### src/rtl/rob_pkg.sv
// Shared constants and types for the response reorder buffer.
package rob_pkg;

    localparam int ROB_ID_W   = 4;
    localparam int ROB_DATA_W = 8;
    localparam int DEPTH      = 2 ** ROB_ID_W;

    typedef logic [ROB_ID_W-1:0] rob_id_t;

    typedef struct packed {
        logic    wrap;
        rob_id_t idx;
    } rob_ptr_t;

endpackage

### src/rtl/rob_slot_ram.sv
// Response payload storage: one synchronous write port, one asynchronous read port, no reset.
module rob_slot_ram
    import rob_pkg::*;
#(
    parameter int DATA_W = ROB_DATA_W,
    parameter int ID_W   = ROB_ID_W
) (
    input  logic              clk_i,
    input  logic              we_i,
    input  logic [ID_W-1:0]   waddr_i,
    input  logic [DATA_W-1:0] wdata_i,
    input  logic [ID_W-1:0]   raddr_i,
    output logic [DATA_W-1:0] rdata_o
);

    logic [DATA_W-1:0] mem_q [2**ID_W];

    always_ff @(posedge clk_i) begin
        if (we_i) begin
            mem_q[waddr_i] <= wdata_i;
        end
    end

    assign rdata_o = mem_q[raddr_i];

endmodule

### src/rtl/rob_response_reorder.sv
// Reorder buffer: in-order ID allocation, out-of-order completion, in-order show-ahead drain.
// Optional macro ROB_BYPASS_EN forwards a head-slot response to the outputs in the same cycle.
module rob_response_reorder
    import rob_pkg::*;
#(
    parameter int DATA_W = ROB_DATA_W,
    parameter int ID_W   = ROB_ID_W
) (
    input  logic              clk_i,
    input  logic              rstn_i,
    input  logic              alloc_req_i,
    output logic              alloc_gnt_o,
    output logic [ID_W-1:0]   alloc_id_o,
    input  logic              resp_valid_i,
    input  logic [ID_W-1:0]   resp_id_i,
    input  logic [DATA_W-1:0] resp_data_i,
    output logic              out_valid_o,
    output logic [ID_W-1:0]   out_id_o,
    output logic [DATA_W-1:0] out_data_o,
    input  logic              out_ready_i,
    output logic              empty_o,
    output logic              full_o
);

    localparam int SLOTS = 2 ** ID_W;
    localparam logic [ID_W:0] PTR_ONE = {{ID_W{1'b0}}, 1'b1};

    typedef struct packed {
        logic            wrap;
        logic [ID_W-1:0] idx;
    } ptr_t;

    ptr_t             alloc_ptr_q, alloc_ptr_d;
    ptr_t             head_ptr_q, head_ptr_d;
    logic [SLOTS-1:0] alloc_q, alloc_d;
    logic [SLOTS-1:0] done_q, done_d;

    logic              resp_acc;
    logic              pop;
    logic [DATA_W-1:0] ram_rdata;

    assign empty_o = (alloc_ptr_q.idx == head_ptr_q.idx) && (alloc_ptr_q.wrap == head_ptr_q.wrap);
    assign full_o  = (alloc_ptr_q.idx == head_ptr_q.idx) && (alloc_ptr_q.wrap != head_ptr_q.wrap);

    assign alloc_gnt_o = alloc_req_i & ~full_o;
    assign alloc_id_o  = alloc_ptr_q.idx;

    // Only the first response to a live ID is kept; duplicates and strays leave no trace.
    assign resp_acc = resp_valid_i & alloc_q[resp_id_i] & ~done_q[resp_id_i];

    assign out_id_o = head_ptr_q.idx;

`ifdef ROB_BYPASS_EN
    logic head_hit;
    assign head_hit    = resp_acc & (resp_id_i == head_ptr_q.idx);
    assign out_valid_o = done_q[head_ptr_q.idx] | head_hit;
    assign out_data_o  = head_hit ? resp_data_i : ram_rdata;
`else
    assign out_valid_o = done_q[head_ptr_q.idx];
    assign out_data_o  = ram_rdata;
`endif

    assign pop = out_valid_o & out_ready_i;

    rob_slot_ram #(
        .DATA_W (DATA_W),
        .ID_W   (ID_W)
    ) u_slot_ram (
        .clk_i   (clk_i),
        .we_i    (resp_acc),
        .waddr_i (resp_id_i),
        .wdata_i (resp_data_i),
        .raddr_i (head_ptr_q.idx),
        .rdata_o (ram_rdata)
    );

    // Completion is applied before the pop so a bypassed head that is popped ends up free.
    always_comb begin
        alloc_d     = alloc_q;
        done_d      = done_q;
        alloc_ptr_d = alloc_ptr_q;
        head_ptr_d  = head_ptr_q;

        if (resp_acc) begin
            done_d[resp_id_i] = 1'b1;
        end

        if (pop) begin
            alloc_d[head_ptr_q.idx] = 1'b0;
            done_d[head_ptr_q.idx]  = 1'b0;
            head_ptr_d              = head_ptr_q + PTR_ONE;
        end

        if (alloc_gnt_o) begin
            alloc_d[alloc_ptr_q.idx] = 1'b1;
            done_d[alloc_ptr_q.idx]  = 1'b0;
            alloc_ptr_d              = alloc_ptr_q + PTR_ONE;
        end
    end

    always_ff @(posedge clk_i or negedge rstn_i) begin
        if (!rstn_i) begin
            alloc_ptr_q <= '0;
            head_ptr_q  <= '0;
            alloc_q     <= '0;
            done_q      <= '0;
        end else begin
            alloc_ptr_q <= alloc_ptr_d;
            head_ptr_q  <= head_ptr_d;
            alloc_q     <= alloc_d;
            done_q      <= done_d;
        end
    end

endmodule

### config.mk
export PLATFORM = asap7
export DESIGN_NAME = rob_response_reorder
export DESIGN_NICKNAME = d
export VERILOG_FILES = /design/src/rtl/rob_pkg.sv /design/src/rtl/rob_slot_ram.sv /design/src/rtl/rob_response_reorder.sv
export SDC_FILE = /design/constraint.sdc
export NUM_CORES = 1
export LEC_CHECK = 0
export ABC_AREA = 1
export BUFFER_PORTS_ARGS = -buffer_cell BUFx2_ASAP7_75t_R
export CAP_MARGIN = 30
export CORE_MARGIN = 1
export CORE_UTILIZATION = 55
export CORNER = TC
export DETAILED_ROUTE_END_ITERATION = 10
export GPL_TIMING_DRIVEN = 1
export PLACE_DENSITY = 0.73
export SYNTH_ARGS = -nofsm -noshare
export SYNTH_HDL_FRONTEND = slang
export SYNTH_SLANG_ARGS = --single-unit
### constraint.sdc
# times in ps, capacitances in fF
create_clock -name clk_i -period 470 [get_ports clk_i]
set_input_delay 47 -clock clk_i [delete_from_list [all_inputs] [get_ports clk_i]]
set_output_delay 47 -clock clk_i [all_outputs]
set_load 5 [all_outputs]
==> reports/qor.yml, run 1 <==
status:
  run_status: "completed"
placement:
  post-place-ws_ps: 59.4
  gp_congestion: 0.565
  hpwl_microns: 2170
  io_buffers: 36
grt:
  grt_max_degree: 55
  grt_use_total_pct: 10.9
  grt_pass1_vias: 9009
  grt_pass1_wl_microns: 4750
  overflow: 0
layout:
  syn2layout_area_growth_pct: 6.28
  drive_gt1_share_pct: 13.4
  antennaDiodeCount: 0
  nNetsFinal: 1285
run:
  drv_cap: 0
die:
  rows: 61
  initial_core_util_pct: 55.9
  die_area_sq_um: 349
  die_y_microns: 18.7
  design.core.area_sq_um: 274
  fp.dieW_microns: 18.7
  pin_count: 37
clock_tree:
  cts_tree: "done"
  root_buffer: "BUFx4"
  cts_num_sinks: 170
  path_clk_slew_ps: 18
  clkLatencyLatePin_ps: 88
  cts_max_path_buffers: 2
  numCtsBuffers: 17
  htree_num_levels: 4
power:
  power_density_nw_per_um2: 14900
  cellLeakagePower_nw: 118
  ir_drop_mv: 6.58
logic_synthesis:
  ys_seq_elements: 170
  yosysWarningCount: 1
  syn_avg_cell_area_sq_um: 0.125
  synth_cells: 1230
  synth_area_sq_um: 153
  synth_cell_type_count: 32
  synth_flop_cell: "DFFHQNx1"
  yosysSeqAreaShare_pct: 34.7
  async_flop_share_pct: 24.7
critical_path:
  crit_cells: 9
  worst_setup_path_start_kind: "register"
  reg2regPathDepth: 9
  required_ps: 423
  timing.rr.start: "out_id_o[3]"
  r2r_end: "done_q[1]"
  path_class: "register to output pin"
  worst-path-buf-inv: 4
  cp_data_arrival_time_ps: 410
  cpPeakStageDelay_ps: 75
  worstSetupEndpoint: "out_data_o[1]"
  cp_top_family: "buffers and inverters"
  worst_setup_path_end_kind: "output pin"
  slowest_stage: "DFFASRHQNx1"
  crit_chain: "INVx4 > NAND2x1 > INVx2 > BUFx6f > AO22x1 > OA21x2 > AOI21x1 > NAND2x1 > BUFx2"
  cp_common_cell: "NAND2x1"
  worstPathMaxFanout: 21
  ff2ff_setup_slack_ps: 68
  critPathLaunch: "out_id_o[0]"
worst_hold_path:
  hp-class: "input pin to async pin"
route:
  m2_length_microns: 1210
  wl_per_cell_microns: 2.15
  firstDrtPassIters: 4
  wl_microns: 3020
  drtIter0Drc: 169
  vias_per_cell: 7.14
  vias: 10000
  route.detailed.drc: 0
  ant_nets: 0
  dr_wl_m4_microns: 240
  maxUsedRoutingLayer: "M5"
  dr_wl_m3_microns: 1520
timing:
  setup_violations: 0
  relSlewSlack_pct: 36.5
  grt_setup_unrepaired: "no"
  fin_crit_sh_pct: 97.3
  clock_skew_ps: 7.13
  min_period_ps: 457
  drv_slew: 0
  setup_ws_ps: 12.6
  tightest_slew_ps: 203
  hold_ws_ps: 3.53
  setup_tns_ps: 0
  fmax_mhz: 2190
  hold_viol: 0
cell families after synthesis:
kind of cell	share of synthesized area, %
other	0.0285
flip-flops	34.7
XOR/XNOR	1.05
AND/OR/NAND/NOR	28.1
AO/OA/AOI/OAI	25.6
buffers and inverters	10.5
worst register-to-register path, stage by stage (launching register included):
cell	delay, ps
DFFASRHQNx1	89
INVx2	24
NOR2x2	30
INVx3	33
AOI21x1	30
NOR2x1	22
AOI21x1	67
NAND2x2	51
OAI21x1	31
NOR2x1	17
report_power, final:
group | internal (W) | switching (W) | total [W]
clock network | 0.000217 | 0.000185 | 0.000402
registers | 0.000790 | 0.0000915 | 0.000882
logic | 0.000407 | 0.000737 | 0.00114
total | 0.00141 | 0.00101 | 0.00243
layout by cell type, fill, tap and decap left out, drive strengths merged:
cell type | Yosys | routed
AO21 | 2 | 2
NOR3 | 1 | 1
AO22 | 48 | 48
NAND3 | 28 | 28
CKINVDC | 0 | 4
TIEHI | 1 | 42
INV | 196 | 203
AOI21 | 185 | 185
XNOR2 | 5 | 5
BUF | 82 | 81
XOR2 | 5 | 5
AO221 | 16 | 16
NAND2 | 60 | 60
DFFASRHQN | 42 | 42
NOR2 | 333 | 333
AND2 | 22 | 22
OAI21 | 56 | 56
OA21 | 8 | 8
OA211 | 8 | 8
DFFHQN | 128 | 128
AOI22 | 4 | 4
worst min path at each step:
| stage | from | to | slack [ps] | cells after the start |
|---|---|---|---|---|
| floorplan | rstn_i | alloc_id_o[0] | 26 | 0 |
| global placement | alloc_q[15] | alloc_q[15] | 63 | 1 |
| detailed placement | alloc_q[15] | alloc_q[15] | 64 | 1 |
| CTS | rstn_i | alloc_id_o[0] | 9 | 2 |
| global route | rstn_i | alloc_id_o[0] | 7 | 2 |
| finish | rstn_i | alloc_id_o[0] | 4 | 2 |
per-stage QoR:
stage                     total power (W)  util [%]  instance area, sq um  std cells
after floorplan                   0.00191         -                   155       1271
after global placement            0.00203      57.0                   156       1369
after detailed placement          0.00204      57.0                   156       1369
after CTS                         0.00243      59.4                   163       1402
after global routing              0.00251      59.5                   163       1403
final                             0.00243      59.5                   163       1403
state kept, by name, summed over array words and instances (netlist names):
register / count
u_slot_ram.mem_q: 128
alloc_q: 16
alloc_ptr_q: 1
head_ptr_q: 1
done_q: 16
out_id_o: 4
alloc_id_o: 4
what timing repair did:
action,CTS,global route
resized for setup,2,3
endpoints found under the hold margin,38,0
cloned,0,0
hold buffers,1,0
setup buffers,0,1
endpoints found under the setup margin,8,9
per-layer routing:
layer  vias to the layer above  global-route usage, %
M1                        3893                      -
M2                        5608                   26.5
M3                         463                   22.3
M5                           0                   2.13
M6                           0                      0
M4                          52                   2.04
M7                           -                      0
Yosys cell counts, types with 3 or more instances:
cell type / count / area [sq um]
XNOR2x2: 5 / 0.802
AOI21x1: 185 / 21.6
DFFASRHQNx1: 42 / 15.9
AO221x1: 16 / 2.33
INVx1: 187 / 8.18
AOI22x1: 4 / 0.583
DFFHQNx1: 128 / 37.3
NOR2x2: 5 / 0.729
BUFx6f: 4 / 0.583
BUFx4f: 4 / 0.467
NOR2x1: 328 / 28.7
BUFx3: 13 / 1.14
XOR2x2: 5 / 0.802
OA21x2: 8 / 0.816
OAI21x1: 56 / 6.53
BUFx5: 10 / 1.17
INVx4: 3 / 0.262
INVx2: 5 / 0.292
AND2x2: 21 / 1.84
OA211x2: 8 / 0.933
AO22x1: 48 / 6.30
NAND3x2: 10 / 2.92
BUFx2: 50 / 3.65
NAND2x1: 55 / 4.81
NAND3x1: 18 / 2.89
NAND2x2: 5 / 0.729
final cells by class:
type	instances	area [sq um]
tap	122	3.56
sequential	170	53.2
timing repair buffer	60	4.94
inverter	196	8.88
fill	1466	111
clock inverter	11	2.00
multi-input combinational	781	83.9
clock buffer	21	4.52
tie	42	1.84
Power figures use the tool's default switching activity.
==> inputs of run 2 (changes only) <==
Clock period 470 ps to 583 ps, I/O delays scaled along.
==> reports/qor.yml, run 2 (same netlist as run 1, synthesis figures left out) <==
placement:
  hpwl_microns: 2190  # +1.2%
  post-place-ws_ps: 83.9  # +24.5 ps
  io_buffers: 36  # unchanged
  gp_congestion: 0.575  # +1.7%
clock_tree:
  clkLatencyLatePin_ps: 87  # about the same
  cts_max_path_buffers: 2  # unchanged
  path_clk_slew_ps: 20  # +2 ps
  hold_buffers: 0  # -1
  numCtsBuffers: 17  # unchanged
  htree_num_levels: 4  # unchanged
  cts.repair.resized: 0  # -2
  cts_tree: "done"
  cts_num_sinks: 170  # unchanged
  root_buffer: "BUFx4"
  postCtsSetupRepairBufs: 0  # unchanged
layout:
  syn2layout_area_growth_pct: 5.01
  multi_input_area_sq_um: 83.9  # unchanged
  nNetsFinal: 1274  # -0.86%
  antennaDiodeCount: 0  # unchanged
  final_cell_mix: "328 x NOR2x1, 187 x INVx1, 185 x AOI21x1, 128 x DFFHQNx1, 56 x OAI21x1"
  largest_register: "u_slot_ram.mem_q"
  final_common_cell: "NOR2x1"
  largestRegisters: "u_slot_ram.mem_q x128, alloc_q x16, done_q x16"
  fill_cells: 1500  # +2.3%
  regArea_sq_um: 53.2  # unchanged
  largest_reg_flops: 128  # unchanged
  utilization_pct: 58.8  # -0.71 points
  drive_gt1_share_pct: 12.5  # -0.91 points
timing:
  grt_setup_unrepaired: "no"
  setup_ws_ps: 23.1  # +10.5 ps
  setup_tns_ps: 0  # unchanged
  min_period_ps: 560
  setup_violations: 0  # unchanged
  hold_viol: 4  # +4
  relSlewSlack_pct: 23.5  # -13 points
  tightest_slew_ps: 245  # +41.8 ps
  clock_skew_ps: 7.20  # +0.0672 ps
  fmax_mhz: 1790
  hold_ws_ps: -1.87  # -5.40 ps
  drv_slew: 0  # unchanged
  fin_crit_sh_pct: 96.0
power:
  intPower_w: 0.00115  # -19%
  sw_frac_of_total_pct: 40.9  # -0.80 points
  p_clk_share_pct: 16.4  # -0.2 points
  switchingPower_w: 0.000796  # -21%
  power_density_nw_per_um2: 12100  # -19%
  ir_drop_mv: 5.03  # -24%
  seqPwrFrac_pct: 36.7  # +0.4 points
  p_comb_share_pct: 46.9  # -0.2 points
  cellLeakagePower_nw: 116  # -1.5%
grt:
  grt_pass1_wl_microns: 4810  # +1.2%
  gr-usage-m2_pct: 25.9  # -0.59 points
  use_m3_pct: 23.3  # +1.1 points
  grt_pass1_vias: 9066  # +0.63%
  m4_usage_pct: 2.44  # +0.40 points
  busiest_layer: "M2"
  grt_use_total_pct: 11.0  # +0.16 points
  overflow: 0  # unchanged
  grt_max_degree: 79  # +44%
die:
  die_area_sq_um: 349  # unchanged
  die_y_microns: 18.7  # unchanged
  pin_count: 37  # unchanged
  fp.dieW_microns: 18.7  # unchanged
  initial_core_util_pct: 55.9  # unchanged
  rows: 61  # unchanged
  design.core.area_sq_um: 274  # unchanged
critical_path:
  worstPathMaxFanout: 33  # +57%
  worst_setup_path_start_kind: "register"
  path_class: "register to output pin"
  cp_data_arrival_time_ps: 502  # +91 ps
  worst_setup_path_end_kind: "output pin"
  required_ps: 525  # +102 ps
route:
  wl_microns: 3090  # +2.2%
  firstDrtPassIters: 3  # -1
  ant_nets: 0  # unchanged
  wl_per_cell_microns: 2.22  # +3.0%
  vias: 9930  # -0.86%
  vias_per_cell: 7.13  # about the same
  drtIter0Drc: 139  # -18%
  route.detailed.drc: 0  # unchanged
run:
  drv_cap: 0  # unchanged
status:
  failed_checks: "negative hold slack"
  run_status: "complete, but fails checks"
worst_hold_path:
  hp-class: "input pin to async pin"
## run 2: cell type report
cell class / instances / area share (%)
inverter: 196 / 5.47
clock buffer: 28 / 3.30
clock inverter: 4 / 0.181
tap: 122 / 2.21
multi-input combinational: 781 / 52.1
sequential: 170 / 33.1
timing repair buffer: 49 / 2.48
tie: 42 / 1.14
## run 2: worst paths after layout
kind	start	to	slack, ps	cells after the start
worst max register to register	out_id_o[3]	done_q[13]	151	9
worst min-delay path	rstn_i	alloc_id_o[1]	-2	1
worst max-delay path	out_id_o[0]	out_data_o[4]	23	7
min in group clk_i	resp_data_i[2]	u_slot_ram.mem_q[2][2]	28	3
max in group asynchronous	rstn_i	done_q[13]	526	1
worst min register to register	u_slot_ram.mem_q[14][4]	u_slot_ram.mem_q[14][4]	64	3
## run 2: worst max-delay path, stage by stage, from the launching register on
cell and delay, ps:
DFFASRHQNx1 84, INVx2 52, NOR2x1 111, AO22x1 64
OA211x2 36, AOI21x1 18, NAND2x1 12, BUFx2 28
## run 2: routing by layer
layer	wire length (microns)	part of all wire [%]	vias to the layer above
M1	-	-	3871
M2	1190	39	5551
M3	1600	52	456
M4	247	8.0	52
M5	47	1.5	0
M6	0	0	0
M7	0	0	-
## run 2: metrics by stage
step / total power (W) / instances / instance area, sq um / hold WS (ps)
finish: 0.00194 / 1392 / 161 / -1.87
CTS: 0.00195 / 1392 / 161 / 7.15
global route: 0.00201 / 1392 / 161 / 0.822
global placement: 0.00163 / 1359 / 155 / 64.1
floorplan: 0.00154 / 1271 / 155 / 37.1
detailed placement: 0.00164 / 1360 / 155 / 64.5
## run 2: power groups by stage
stage	Combinational, W	Clock, W	Sequential, W
after CTS	0.000914	0.000320	0.000715
after global routing	0.000959	0.000330	0.000722
after floorplan	0.000825	0	0.000712
final	0.000911	0.000319	0.000714
after detailed placement	0.000911	0	0.000728
after global placement	0.000900	0	0.000726
==> inputs of run 3 (changes only) <==
Settings changed: CELL_PAD_IN_SITES_DETAIL_PLACEMENT set to 0, CELL_PAD_IN_SITES_GLOBAL_PLACEMENT set to 1, CORE_UTILIZATION 55 to 54, CTS_CLUSTER_DIAMETER set to 20, PLACE_DENSITY 0.73 to 0.95.
==> reports/qor.yml, run 3 (same netlist as run 1, synthesis figures left out) <==
timing:
  hold_viol: 3  # -1
  fin_crit_sh_pct: 95.6  # -0.41 points
  grt_setup_unrepaired: "no"
  setup_violations: 0  # unchanged
  relSlewSlack_pct: 27.6  # +4.1 points
  fmax_mhz: 1790  # +0.43%
  hold_ws_ps: -1.56  # +0.310 ps
  tightest_slew_ps: 232  # -13.3 ps
  clock_skew_ps: 7.19  # -0.0113 ps
  min_period_ps: 558  # -2.39 ps
  drv_slew: 0  # unchanged
  setup_tns_ps: 0  # unchanged
route:
  m2_length_microns: 1180  # -0.76%
  wl_microns: 3060  # -1.1%
  firstDrtPassIters: 4  # +1
  dr_wl_m3_microns: 1550  # -3.4%
  wl_per_cell_microns: 2.19  # -1.4%
  drtIter0Drc: 191  # +37%
  dr_wl_m4_microns: 271  # +9.7%
  ant_nets: 0  # unchanged
  vias: 10100  # +1.4%
  route.detailed.drc: 0  # unchanged
  vias_per_cell: 7.21  # +1.1%
power:
  ir_drop_mv: 3.85  # -23%
  power_w: 0.00198  # +1.9%
  power_density_nw_per_um2: 12100  # +0.42%
  cellLeakagePower_nw: 118  # +1.8%
critical_path:
  worst_setup_path_start_kind: "register"
  cpPeakStageDelay_ps: 128  # +18 ps
  cp_data_arrival_time_ps: 499  # -2 ps
  path_class: "register to output pin"
  crit_chain: "NOR2x1 > AO22x1 > OA211x2 > AOI21x1 > NAND2x1 > BUFx2"
  worstPathMaxFanout: 33  # unchanged
  slowest_stage: "NOR2x1"
  worst_setup_path_end_kind: "output pin"
  required_ps: 525  # about the same
die:
  rows: 62  # +1.6%
  design.core.area_sq_um: 281  # +2.6%
  die_y_microns: 18.8  # +0.82%
  pin_count: 37  # unchanged
  die_area_sq_um: 355  # +1.7%
  initial_core_util_pct: 54.5  # -1.4 points
  fp.dieW_microns: 18.8  # +0.82%
clock_tree:
  root_buffer: "BUFx4"
  htree_num_levels: 4  # unchanged
  path_clk_slew_ps: 21  # about the same
  postCtsSetupRepairBufs: 0  # unchanged
  hold_buffers: 0  # unchanged
  cts_tree: "done"
  cts_num_sinks: 170  # unchanged
  cts.repair.resized: 0  # unchanged
  cts_max_path_buffers: 2  # unchanged
  clkLatencyLatePin_ps: 88  # about the same
  numCtsBuffers: 17  # unchanged
layout:
  final_cell_mix: "328 x NOR2x1, 187 x INVx1, 185 x AOI21x1, 128 x DFFHQNx1, 56 x OAI21x1"
  largest_register: "u_slot_ram.mem_q"
  syn2layout_area_growth_pct: 6.58
  final_common_cell: "NOR2x1"
  design_area_sq_um: 163  # +1.5%
  antennaDiodeCount: 0  # unchanged
  nNetsFinal: 1276  # +0.16%
  stdcell_count: 1396  # +0.29%
  largest_reg_flops: 128  # unchanged
  largestRegisters: "u_slot_ram.mem_q x128, alloc_q x16, done_q x16"
  drive_gt1_share_pct: 12.7  # +0.14 points
grt:
  grt_use_total_pct: 10.6  # -0.49 points
  overflow: 0  # unchanged
  grt_max_degree: 43  # -46%
  grt_pass1_wl_microns: 4790  # -0.44%
  grt_pass1_vias: 9043  # -0.25%
placement:
  io_buffers: 36  # unchanged
  placed_area_sq_um: 156  # +0.26%
  dp.cells: 1364  # +0.29%
  gp_congestion: 0.592  # +3.0%
  hpwl_microns: 2210  # +0.78%
worst_hold_path:
  hp-class: "input pin to async pin"
run:
  drv_cap: 0  # unchanged
status:
  run_status: "complete, but fails checks"
  failed_checks: "negative hold slack"
-- run 3: changes by cell type in the layout (fill, tap and decap cells not counted), sizes merged --
| cell | before | now |
|---|---|---|
| BUF | 77 | 72 |
| CKINVDC | 0 | 7 |
-- run 3: layout make-up --
cell class / instances / area [sq um]
flip-flops and latches: 170 / 53.2
clock buffers: 21 / 4.80
fillers: 1447 / 118
tie cells: 42 / 1.84
well taps: 124 / 3.62
repair buffers: 51 / 4.34
inverters: 196 / 8.81
clock inverters: 11 / 2.80
multi-input cells: 781 / 83.9
-- run 3: worst max-delay path: cells and delay by family, from the launching register on --
kind | cells | cell delay (ps)
DFF | 1 | 117
AOI/OAI and AO/OA | 3 | 114
and+or+nand+nor | 2 | 140
buffers and inverters | 1 | 28
-- run 3: stage by stage --
| stage | utilization (%) | hold slack (ps) | worst slack, ps |
|---|---|---|---|
| 6_report | 58.1 | -1.56 | 25.5 |
| 3_5_place_dp | 55.4 | 64.6 | 118 |
| 5_1_grt | 58.1 | 1.14 | 7.80 |
| 3_3_place_gp | 55.3 | 64.2 | 128 |
| 4_1_cts | 58.1 | 3.01 | 31.8 |
| 2_1_floorplan | - | 37.1 | 244 |
-- run 3: layer usage --
layer	global-route usage (%)	part of all wire, %
M2	25.4	39
M3	21.9	51
M4	1.78	8.9
M5	2.02	1.7
M6	0	0
M7	0	0
-- run 3: worst paths after layout --
check,startpoint,to,slack [ps],cells after the start
min in group clk_i,resp_data_i[5],u_slot_ram.mem_q[5][5],26,3
max,out_id_o[1],out_data_o[2],25,6
min reg2reg,u_slot_ram.mem_q[14][0],u_slot_ram.mem_q[14][0],64,3
max in group asynchronous,rstn_i,out_id_o[1],529,1
max reg2reg,out_id_o[3],done_q[1],146,9
min,rstn_i,alloc_q[7],-2,1
-- run 3: power by group --
group / total (W) / internal [W] / switching, W
registers: 0.000718 / 0.000637 / 0.0000816
clock network: 0.000354 / 0.000191 / 0.000163
logic: 0.000909 / 0.000324 / 0.000585
